$ cat config.mk
export PLATFORM = asap7
export DESIGN_NAME = cache_fill_arbiter
export DESIGN_NICKNAME = d
export VERILOG_FILES = /design/src/rtl/cache_fill_arbiter.sv
export SDC_FILE = /design/constraint.sdc
export NUM_CORES = 1
export LEC_CHECK = 0
export BUFFER_PORTS_ARGS = -buffer_cell BUFx3_ASAP7_75t_R
export CORE_MARGIN = 1.5
export CORE_UTILIZATION = 54
export CORNER = WC
export CTS_CLUSTER_DIAMETER = 10
export DETAILED_ROUTE_END_ITERATION = 10
export PLACE_DENSITY_LB_ADDON = 0.3
export SYNTH_ARGS = -nofsm -noshare
export SYNTH_HDL_FRONTEND = slang
export SYNTH_SLANG_ARGS = --single-unit
export TNS_END_PERCENT = 20
$ cat constraint.sdc
# times in ps, capacitances in fF
create_clock -name clk -period 770 [get_ports clk]
set_input_delay 77 -clock clk [delete_from_list [all_inputs] [get_ports clk]]
set_output_delay 77 -clock clk [all_outputs]
set_load 2 [all_outputs]
$ cat src/rtl/cache_fill_arbiter.sv
// Memory arbiter for I/D cache block fills and D-cache write-through stores.
// Optional macro CRIT_WORD_FIRST_EN: fill starts at the missed word and wraps within the block.
module cache_fill_arbiter #(
    parameter int ADDR_W  = 16,
    parameter int DATA_W  = 16,
    parameter int WORDS   = 8,
    parameter int MEM_LAT = 4
) (
    input  logic                       clk,
    input  logic                       rst,
    input  logic                       i_miss,
    input  logic [ADDR_W-1:0]          i_addr,
    input  logic                       d_miss,
    input  logic [ADDR_W-1:0]          d_addr,
    input  logic                       d_wr,
    input  logic [DATA_W-1:0]          d_wdata,
    output logic                       mem_en,
    output logic                       mem_we,
    output logic [ADDR_W-1:0]          mem_addr,
    output logic [DATA_W-1:0]          mem_wdata,
    input  logic [DATA_W-1:0]          mem_rdata,
    input  logic                       mem_vld,
    output logic [DATA_W-1:0]          fill_data,
    output logic [$clog2(WORDS)-1:0]   fill_word,
    output logic                       i_data_we,
    output logic                       i_meta_we,
    output logic                       d_data_we,
    output logic                       d_meta_we,
    output logic                       stall
);

    localparam int OFF_W  = $clog2(WORDS);
    localparam int BYTE_W = $clog2(DATA_W / 8);
    localparam int LO_W   = OFF_W + BYTE_W;
    localparam int CNT_W  = OFF_W + 1;
    localparam logic [CNT_W-1:0] WORDS_C = CNT_W'(WORDS);
    localparam logic [CNT_W-1:0] LAST_C  = CNT_W'(WORDS - 1);

    typedef enum logic [1:0] {
        IDLE,
        WRITE,
        FILL,
        DONE
    } state_t;

    state_t                   state;
    logic [ADDR_W-LO_W-1:0]   blk;
    logic                     tgt_d;
    logic [CNT_W-1:0]         issue_cnt;
    logic [CNT_W-1:0]         ret_cnt;

    // Miss arbitration: a pending store blocks both misses; D beats I.
    logic                     grant_miss;
    logic [ADDR_W-1:0]        miss_addr;

    assign miss_addr  = d_miss ? d_addr : i_addr;
    assign grant_miss = (state == IDLE) && !d_wr && (d_miss || i_miss);

`ifdef CRIT_WORD_FIRST_EN
    logic [OFF_W-1:0] start;
    logic [OFF_W-1:0] start_next;
    logic             unused_bits;

    assign start_next  = miss_addr[LO_W-1:BYTE_W];
    assign unused_bits = &{1'b0, miss_addr[BYTE_W-1:0], (MEM_LAT > 0)};

    always_ff @(posedge clk) begin
        if (rst) begin
            start <= '0;
        end else if (grant_miss) begin
            start <= start_next;
        end
    end
`else
    logic [OFF_W-1:0] start;
    logic [OFF_W-1:0] start_next;
    logic             unused_bits;

    assign start       = '0;
    assign start_next  = '0;
    assign unused_bits = &{1'b0, miss_addr[LO_W-1:0], (MEM_LAT > 0)};
`endif

    logic [OFF_W-1:0] issue_word;
    assign issue_word = start + issue_cnt[OFF_W-1:0];

    // NOTE: mem_* are registered, so the grant edge already launches word 0 and
    // issue_cnt then counts words launched (starts at 1) rather than words pending.
    always_ff @(posedge clk) begin
        if (rst) begin
            state     <= IDLE;
            blk       <= '0;
            tgt_d     <= 1'b0;
            issue_cnt <= '0;
            ret_cnt   <= '0;
            mem_en    <= 1'b0;
            mem_we    <= 1'b0;
            mem_addr  <= '0;
            mem_wdata <= '0;
        end else begin
            mem_en    <= 1'b0;
            mem_we    <= 1'b0;
            mem_addr  <= '0;
            mem_wdata <= '0;
            case (state)
                IDLE: begin
                    if (d_wr) begin
                        state     <= WRITE;
                        mem_en    <= 1'b1;
                        mem_we    <= 1'b1;
                        mem_addr  <= d_addr;
                        mem_wdata <= d_wdata;
                    end else if (grant_miss) begin
                        state     <= FILL;
                        blk       <= miss_addr[ADDR_W-1:LO_W];
                        tgt_d     <= d_miss;
                        issue_cnt <= CNT_W'(1);
                        ret_cnt   <= '0;
                        mem_en    <= 1'b1;
                        mem_addr  <= {miss_addr[ADDR_W-1:LO_W], start_next, {BYTE_W{1'b0}}};
                    end
                end
                WRITE: begin
                    state <= IDLE;
                end
                FILL: begin
                    if (issue_cnt < WORDS_C) begin
                        mem_en    <= 1'b1;
                        mem_addr  <= {blk, issue_word, {BYTE_W{1'b0}}};
                        issue_cnt <= issue_cnt + 1'b1;
                    end
                    if (mem_vld) begin
                        ret_cnt <= ret_cnt + 1'b1;
                        if (ret_cnt == LAST_C) begin
                            state <= DONE;
                        end
                    end
                end
                DONE: begin
                    state <= IDLE;
                end
                default: begin
                    state <= IDLE;
                end
            endcase
        end
    end

    // NOTE: array writes must land in the same cycle as mem_vld, so the fill side
    // is decoded from registered state rather than registered itself.
    logic fill_vld;
    logic last_ret;

    assign fill_vld  = (state == FILL) && mem_vld;
    assign last_ret  = fill_vld && (ret_cnt == LAST_C);
    assign fill_data = mem_rdata;
    assign fill_word = fill_vld ? (start + ret_cnt[OFF_W-1:0]) : '0;
    assign i_data_we = fill_vld && !tgt_d;
    assign d_data_we = fill_vld && tgt_d;
    assign i_meta_we = last_ret && !tgt_d;
    assign d_meta_we = last_ret && tgt_d;

    assign stall = (state == FILL) || (state == DONE) || i_miss || d_miss
                 || (d_wr && (state != WRITE));

endmodule

After elaboration in Yosys (flattened, before gate mapping)
Index checks and enable logic that the tools add are counted.
W data, S select, Z words.
- logic and storage cells: 74
- output and inout port bits: 58
- flip-flop bits (word level): 57
- input port bits: 70
- muxes and demuxes: 24
- add/sub/neg operators: 2
- equality and inequality tests: 11
- reductions and logical operators: 25
- bitwise operators: 2
- magnitude comparators: 1
- operator list (cell ; number):
    $mux W16 ; 4
    $pmux W16 S2 ; 1
    $mux W4 ; 6
    $pmux W4 S2 ; 2
    $ne A2 B2 Y1 const B ; 5
    $logic_and A1 B1 Y1 ; 9
    $add A4 B1 Y4 const B ; 2
    $mux W2 ; 4
    $reduce_and A4 Y1 ; 2
    $pmux W2 S3 ; 1
    $reduce_and A3 Y1 ; 2
    $logic_or A1 B1 Y1 ; 5
    $eq A2 B2 Y1 const B ; 2
    $eq A4 B3 Y1 const B ; 1
    $lt A4 B4 Y1 const B ; 1
    $mux W1 ; 4
    $reduce_or A2 Y1 ; 2
    $mux W3 ; 1
    $ne A3 B3 Y1 const B ; 1
    $reduce_or A3 Y1 ; 1
    $eq A2 B1 Y1 const B ; 1
    $logic_not A1 Y1 ; 2
    $logic_not A2 Y1 ; 1
    $ne A2 B1 Y1 const B ; 1
    3 further kinds ; 4

Logic depth before layout (Yosys ltp)
Gate-level depths: netlist of the first run.
- depth after elaboration: 6
- mapped depth: 6
- depth with buffers taken out: 4

Worst setup path after synthesis of the first run
Ideal clock, no wire load.
- path kind: register to output
- start: register state[1]
- end: output port d_meta_we
- cell stages (with the launch flop): 5
- buffers on the path: 1
- arrival: 292.3 ps
- slack: 400.7 ps
- data required time: 693.0 ps
- cells stage by stage: DFFHQNx1 INVx1 BUFx3 AND5x1 AND2x2
- longest elaborated chain between the ends: 4
- ends and longest elaborated chain (item ; line ; RTL):
    start: declaration ; 46 ; state_t state;
    start signal: assignment ; 91 ; state <= IDLE;
    start signal: assignment ; 108 ; state <= WRITE;
    start signal: assignment ; 114 ; state <= FILL;
    $eq A2 B2 Y1 ; 154 ; assign fill_vld = (state == FILL) && mem_vld;
    $logic_and A1 B1 Y1 ; 154 ;
    $logic_and A1 B1 Y1 ; 155 ; assign last_ret = fill_vld && (ret_cnt == LAST_C);
    $logic_and A1 B1 Y1 ; 161 ; assign d_meta_we = last_ret && tgt_d;
    end: declaration ; 28 ; output logic d_meta_we,
No other way between the ends.

Worst setup path in the final report of the first run
- start: register state[1]
- end: output port fill_word[0]
- longest elaborated chain between the ends: 3
- ends and longest elaborated chain (item ; line ; RTL):
    $eq A2 B2 Y1 ; 154 ;
    $logic_and A1 B1 Y1 ; 154 ;
    $mux W3 ; 157 ; assign fill_word = fill_vld ? (start + ret_cnt[OFF_W-1:0]) : '0;
    end: declaration ; 24 ; output logic [$clog2(WORDS)-1:0] fill_word,
No other way between the ends.

==> results of run 1 <==
registers in the layout, summed over array words and instances (netlist names):
register   flops
mem_wdata     16
mem_en         1
mem_addr      16
state          2
tgt_d          1
blk           12
ret_cnt        4
issue_cnt      4
mem_we         1
per-stage QoR:
| step | std cells | setup slack (ps) | hold slack (ps) | total power [W] |
|---|---|---|---|---|
| floorplan | 333 | 401 | 87.9 | 0.000103 |
| global placement | 450 | 291 | 106 | 0.000110 |
| detailed placement | 450 | 295 | 111 | 0.000110 |
| CTS | 466 | 182 | 1.85 | 0.000161 |
| global route | 483 | 154 | 3.56 | 0.000166 |
| finish | 483 | 184 | 10.4 | 0.000161 |
logic make-up (layout without fill, tap and decap cells):
family | after synthesis | in the layout | synth area share
compound gates | 66 | 66 | 0.170
simple gates | 115 | 115 | 0.267
xor+xnor | 2 | 2 | 0.00803
flops | 57 | 57 | 0.416
buf+inv | 93 | 181 | 0.139
final timing paths:
| path | endpoint | start | cells after the start | slack, ps |
|---|---|---|---|---|
| worst max register to register | issue_cnt[1] | state[1] | 5 | 294 |
| worst min-delay path | ret_cnt[0] | rst | 2 | 10 |
| worst min register to register | ret_cnt[3] | ret_cnt[3] | 2 | 112 |
| worst max-delay path | fill_word[0] | state[1] | 4 | 184 |
power by group:
part | switching, W | internal (W)
combinational | 0.0000133 | 0.0000175
clock | 0.0000256 | 0.0000276
sequential | 0.00000252 | 0.0000740
cell usage in the layout, fill, tap and decap left out, types with 6 or more instances in the layout:
cell	Yosys	layout
BUFx3	9	91
OR3x1	10	10
NOR2x1	20	20
AND2x2	59	59
AO21x1	22	22
AO32x1	12	12
AND4x1	6	6
DFFHQNx1	57	57
INVx1	56	56
BUFx2	26	28
OA21x2	23	23
what timing repair did:
item	in CTS	in global routing
endpoints found under the hold margin	0	17
setup endpoints to repair	0	0
hold buffers	0	17
layer usage:
metal  vias up  GRT usage
M1        1212          -
M2        1450      0.168
M3         199      0.125
M4          80     0.0276
M5           8     0.0440
M6           0    0.00185
M7           -          0
cell type report:
class	instances	area, um^2	area share
clock buffer	13	1.49	0.0300
clock inverter	3	0.219	0.00441
inverter	56	2.45	0.0494
multi-input combinational	183	17.8	0.358
sequential	57	16.6	0.335
tap	62	1.81	0.0364
timing repair buffer	109	9.27	0.187
worst reg2reg max path, stage delays in order, from the launching register on:
cell,delay [ps]
DFFHQNx1,146
INVx1,84
BUFx2,82
AND4x1,75
XOR2x2,50
NOR3x1,21
==> results.md, run 1 <==
* Max Clk Rate at roughly 1700 MHz
* Status: completed
* CTS clk-pin slew, worst paths at between 40 and 50 ps
* Slowest stage cell, crit path: DFFHQNx1
* RSZ-0062 raised after global routing: no
* CTS Buffer Depth at 2
* LEAKAGE at 698 nW
* CTS sink count at 57
* Hpwl dp at 595 um
* Overall routing resource usage at 0.0738
* Final ANT Viol Nets at 0
* Vias in the first global route at around 2700
* M3 wire length at approximately 340 um
* Top cells by count, synth: AND2x2, DFFHQNx1, INVx1
* Clock skew at around 9.5 ps
* Root buffer cell: BUFx2
* WP data arrival at 509 ps
* Clock latency on the worst-skew pair at ~93 ps
* CTS tree: built
* Final core occ at 0.691
* Post-Syn Area at 39.9 um^2
* Core footprint at a little over 70 um^2
* Share of layout cells above drive strength 1 at 0.515
* Ys Warns at 1
* DIE AREA at between 100 and 150 um^2
* Final critical-path share of the clock period at 0.761
* I/O pin count at between 100 and 150
* Drt total wl at a little over 800 um
* Top-count cell post-synth: AND2x2
* CTS resizes at 0
* Synth Register Bits at 57
* DRC errors left at 0
* Total negative setup slack at 0 ps
* Power Dens Cells at between 3000 and 4000 nW/um^2
* Slew headroom at 0.220
* N_diodes at 0
* Kind of critical path: reg2out
* GR Overflow Total at 0
* Yosys top cell area share at 0.416
* Die height at about 12 um
* Sequential fraction of the synthesis area at 0.416
* Final max-slew violation count at 0
* Synth Flop Type: DFFHQNx1
* Critical Path Source Type: register
* Drt pass-1 iters at 4
* PortBufs at 91
* Post-CTS Setup Inserts at 0
* Routability cong. at 0.530
* # fillers at approximately 370
* H-tree depth at 3
* Final Hold Viols at 0
* Hold Path Class: in2reg
* DR WL/cell at around 1.7 um
* Site row count at 31
* Largest net degree at the start of global routing at 40
* DRT iter0 DRCs at 73
* Max cap viols at 0
* Avg Cell Area, Syn at between 0.1 and 0.15 um^2
* Die Span X at 11.6 um
* Area delta synth->final at 24.3%
* Area post-placement at 46.7 um^2
* Fin crit period at 586 ps
* Peak supply drop at ~1.1 mV
* Critical Path Max Stage Delay at approximately 150 ps
* Cells after synthesis at around 330
* First-pass GRT wire length at 1.28 mm
* CP bufs+invs at 3
* Slew of the pin with the lowest slew margin at 250 ps
* Top delay family on crit path: buffers and inverters
* M4 WL post-DR at approximately 93 um
* Leading area contributor after synthesis: DFFHQNx1
* Distinct cells, synth at 26
* Synthesized Nets at roughly 400
* Initial Util at 0.556
* Vias/cell at roughly 6
* Area contributors post-synth: DFFHQNx1, AND2x2, INVx1, OA21x2, AO21x1
* Worst path required time at 693 ps
* Vias post-DR at a little under 3000
* Crit. End Element: output pin
* Critical-path cell list: INVx1, BUFx2, AND4x1, BUFx3
* CP Max Fanout at 16
* Total CTS buffers at 9
* Wl on M2 at roughly 330 um
* Final instance area at a little under 50 um^2
* Final nets at around 490
* Async SR Flop Fraction at 0
* Final setup vio count at 0
(Power assumes the default switching activity.)
==> run 2, diff against run 1 <==
--- a/config.mk
+++ b/config.mk
@@ -5,9 +5,10 @@
 export SDC_FILE = /design/constraint.sdc
 export NUM_CORES = 1
 export LEC_CHECK = 0
+export ABC_AREA = 1
 export BUFFER_PORTS_ARGS = -buffer_cell BUFx3_ASAP7_75t_R
 export CORE_MARGIN = 1.5
-export CORE_UTILIZATION = 54
+export CORE_UTILIZATION = 45
 export CORNER = WC
 export CTS_CLUSTER_DIAMETER = 10
 export DETAILED_ROUTE_END_ITERATION = 10
==> constraint.sdc (replaced) <==
# times in ps, capacitances in fF
create_clock -name clk -period 530 [get_ports clk]
set_input_delay 53 -clock clk [delete_from_list [all_inputs] [get_ports clk]]
set_output_delay 53 -clock clk [all_outputs]
set_load 2 [all_outputs]
==> run 2 against run 1 <==
Against the previous run:
- design area up 10%
- clock skew down 0.72 ps
- critical path depth up 1
- worst hold slack worse by 5.0 ps
- die area up 17%
- cell count up 9.7%
- largest power group is now clock
==> results.md, run 2 <==
* Slew headroom at 0.507 (+0.287)
* Hpwl dp at 643 um (+8.1%)
* Vias in the first global route at 2991 (+11%)
* FF-to-FF Start: state[1]
* Hold Path Origin: d_wr
* LEAKAGE at 725 nW (+3.9%)
* WP data arrival at 426 ps (-83 ps)
* CTS resizes at 0 (unchanged)
* Clock latency on the worst-skew pair at 95 ps (about the same)
* Top cells by count, synth: INVx1, DFFHQNx1, AOI21x1
* Synth Register Bits at 57 (unchanged)
* Final max-slew violation count at 0 (unchanged)
* Largest regs: mem_addr: 16 flops, mem_wdata: 16 flops, blk: 12 flops
* Kind of critical path: reg2out
* Die Span X at 12.6 um (+8.3%)
* RSZ-0062 raised after global routing: no
* Power Dens Cells at 5100 nW/um^2 (+57%)
* Peak supply drop at 2.15 mV (+97%)
* Final Hold Viols at 0 (unchanged)
* Sequential fraction of the synthesis area at 0.404 (-0.0120)
* Share of layout cells above drive strength 1 at 0.470 (-0.0457)
* Most frequent cells in the layout: BUFx3, INVx1, BUFx2
* Ys Warns at 1 (unchanged)
* Fin crit period at ~480 ps
* Setup WS pre-CTS at 114 ps (-181 ps)
* Vias/cell at 5.78 (-5.4%)
* DR WL/cell at 1.67 um (-1.5%)
* GR Overflow Total at 0 (unchanged)
* Final ANT Viol Nets at 0 (unchanged)
* Worst path required time at 477 ps (-216 ps)
* Slowest stage cell, crit path: DFFHQNx1
* Slew of the pin with the lowest slew margin at 158 ps (-91.7 ps)
* Max Clk Rate at 2090 MHz
* H-tree depth at 3 (unchanged)
* Leading area contributor after synthesis: DFFHQNx1
* Top delay family on crit path: simple AND/OR/NAND/NOR gates
* Clock skew at 8.79 ps (-0.717 ps)
* CTS Buffer Depth at 2 (unchanged)
* Critical Path Source Type: register
* Critical-path cell list: INVx1, NOR3x2, AND2x2, AND2x2, BUFx3
* Critical Path Max Stage Delay at 123 ps (-23 ps)
* Root buffer cell: BUFx2
* Distinct cells, synth at 25 (-3.8%)
* Avg Cell Area, Syn at 0.125 um^2 (+3.9%)
* Cells after synthesis at 330 (-0.90%)
* Status: completed
* Tot Pwr at 0.000279 W (+73%)
* CTS sink count at 57 (unchanged)
* DRC errors left at 0 (unchanged)
* Worst Setup SP: state[0]
* Top-count cell post-synth: INVx1
* Vias post-DR at 3061 (+3.8%)
* Core footprint at 87.2 um^2 (+21%)
* Synthesized Nets at 400 (-0.74%)
* Max cap viols at 0 (unchanged)
* N_diodes at 0 (unchanged)
* Largest net degree at the start of global routing at 22 (-45%)
* CP most frequent cell: AND2x2
* Final WS setup at 51.3 ps (-133 ps)
* Synth Flop Type: DFFHQNx1
* Initial Util at 0.471 (-0.0844)
* Total negative setup slack at 0 ps (unchanged)
* Async SR Flop Fraction at 0 (unchanged)
* Overall routing resource usage at 0.0687 (-0.00517)
* Routability cong. at 0.535 (+0.92%)
* Area delta synth->final at 33.3%
* Post-Syn Area at 41.1 um^2 (+3.0%)
* Final critical-path share of the clock period at 0.903
* DIE AREA at 158 um^2 (+17%)
* Crit. End Element: output pin
* Final nets at 527 (+8.4%)
* Final setup vio count at 0 (unchanged)
* Most common cell after layout, fill and taps aside: BUFx3
* Dpl cells at 465 (+3.3%)
* Hold Path Class: in2reg
* PortBufs at 91 (unchanged)
* I/O pin count at 128 (unchanged)
* CP Max Fanout at 8 (-8)
* M4 WL post-DR at 94 um (+1.1%)
* Site row count at 34 (+9.7%)
* M3 wire length at 395 um (+17%)
* Yosys top cell area share at 0.404 (-0.0120)
* Area contributors post-synth: DFFHQNx1, AOI21x1, INVx1, AND2x2, NAND2x1
* Wl on M2 at 329 um (+1.2%)
* CTS clk-pin slew, worst paths at 53 ps (+4 ps)
* Drt total wl at 886 um (+8.0%)
* DRT iter0 DRCs at 55 (-25%)
* First-pass GRT wire length at 1.44 mm (+12%)
* Drt pass-1 iters at 4 (unchanged)
* Fin cells at 530 (+9.7%)
* CP bufs+invs at 2 (-1)
* CTS tree: built
* Total CTS buffers at 9 (unchanged)
* Die height at 12.6 um (+8.3%)
==> run 2: through the flow <==
stage,hold slack (ps),util,cell area [um^2]
floorplan,56.9,-,41.1
CTS,0.0914,0.623,54.4
detailed placement,82.4,0.558,48.7
global route,2.05,0.628,54.8
global placement,81.4,0.558,48.7
finish,5.34,0.628,54.8
==> run 2: layout make-up <==
| class | count | area (um^2) |
|---|---|---|
| Fill cell | 463 | 32.4 |
| Sequential cell | 57 | 16.6 |
| Inverter | 67 | 3.09 |
| Clock inverter | 2 | 0.175 |
| Timing Repair Buffer | 145 | 11.9 |
| Multi-Input combinational cell | 177 | 18.7 |
| Tap cell | 68 | 1.98 |
| Clock buffer | 14 | 2.38 |
==> run 2: cell families (layout without fill, tap and decap cells) <==
group                  Yosys count  count (layout)  synth area share
AO/OA/AOI/OAI                   72              72             0.201
buffers and inverters           96             228             0.142
flip-flops                      57              57             0.404
AND/OR/NAND/NOR                105             105             0.253
==> run 2: report_power, final <==
group	total, W	internal (W)	switching (W)
clock	0.000113	0.0000716	0.0000411
combinational	0.0000560	0.0000256	0.0000299
sequential	0.000111	0.000108	0.00000264
==> run 2: worst min-delay path, delay by kind of cell <==
kind	cells	cell delay [ps]
AO/OA/AOI/OAI	1	24
buffers and inverters	2	48
==> run 2: path summary, 6_finish.rpt <==
check	to	slack (ps)	depth (start not counted)
max	i_meta_we	51	5
min	state[1]	5	3
max reg2reg	mem_addr[3]	102	6
min reg2reg	mem_addr[15]	94	3
==> run 2: per-layer routing <==
metal,vias to the layer above,part of all wire,GRT usage
M7,-,0,0
M6,0,0,0.000779
M5,4,0.074,0.0373
M4,89,0.11,0.0319
M3,177,0.45,0.129
M2,1530,0.37,0.140
M1,1261,-,-
==> run 2: timing repair <==
action	CTS	global route
hold buffers	43	6
setup buffers	0	0
endpoints found under the hold margin	31	6
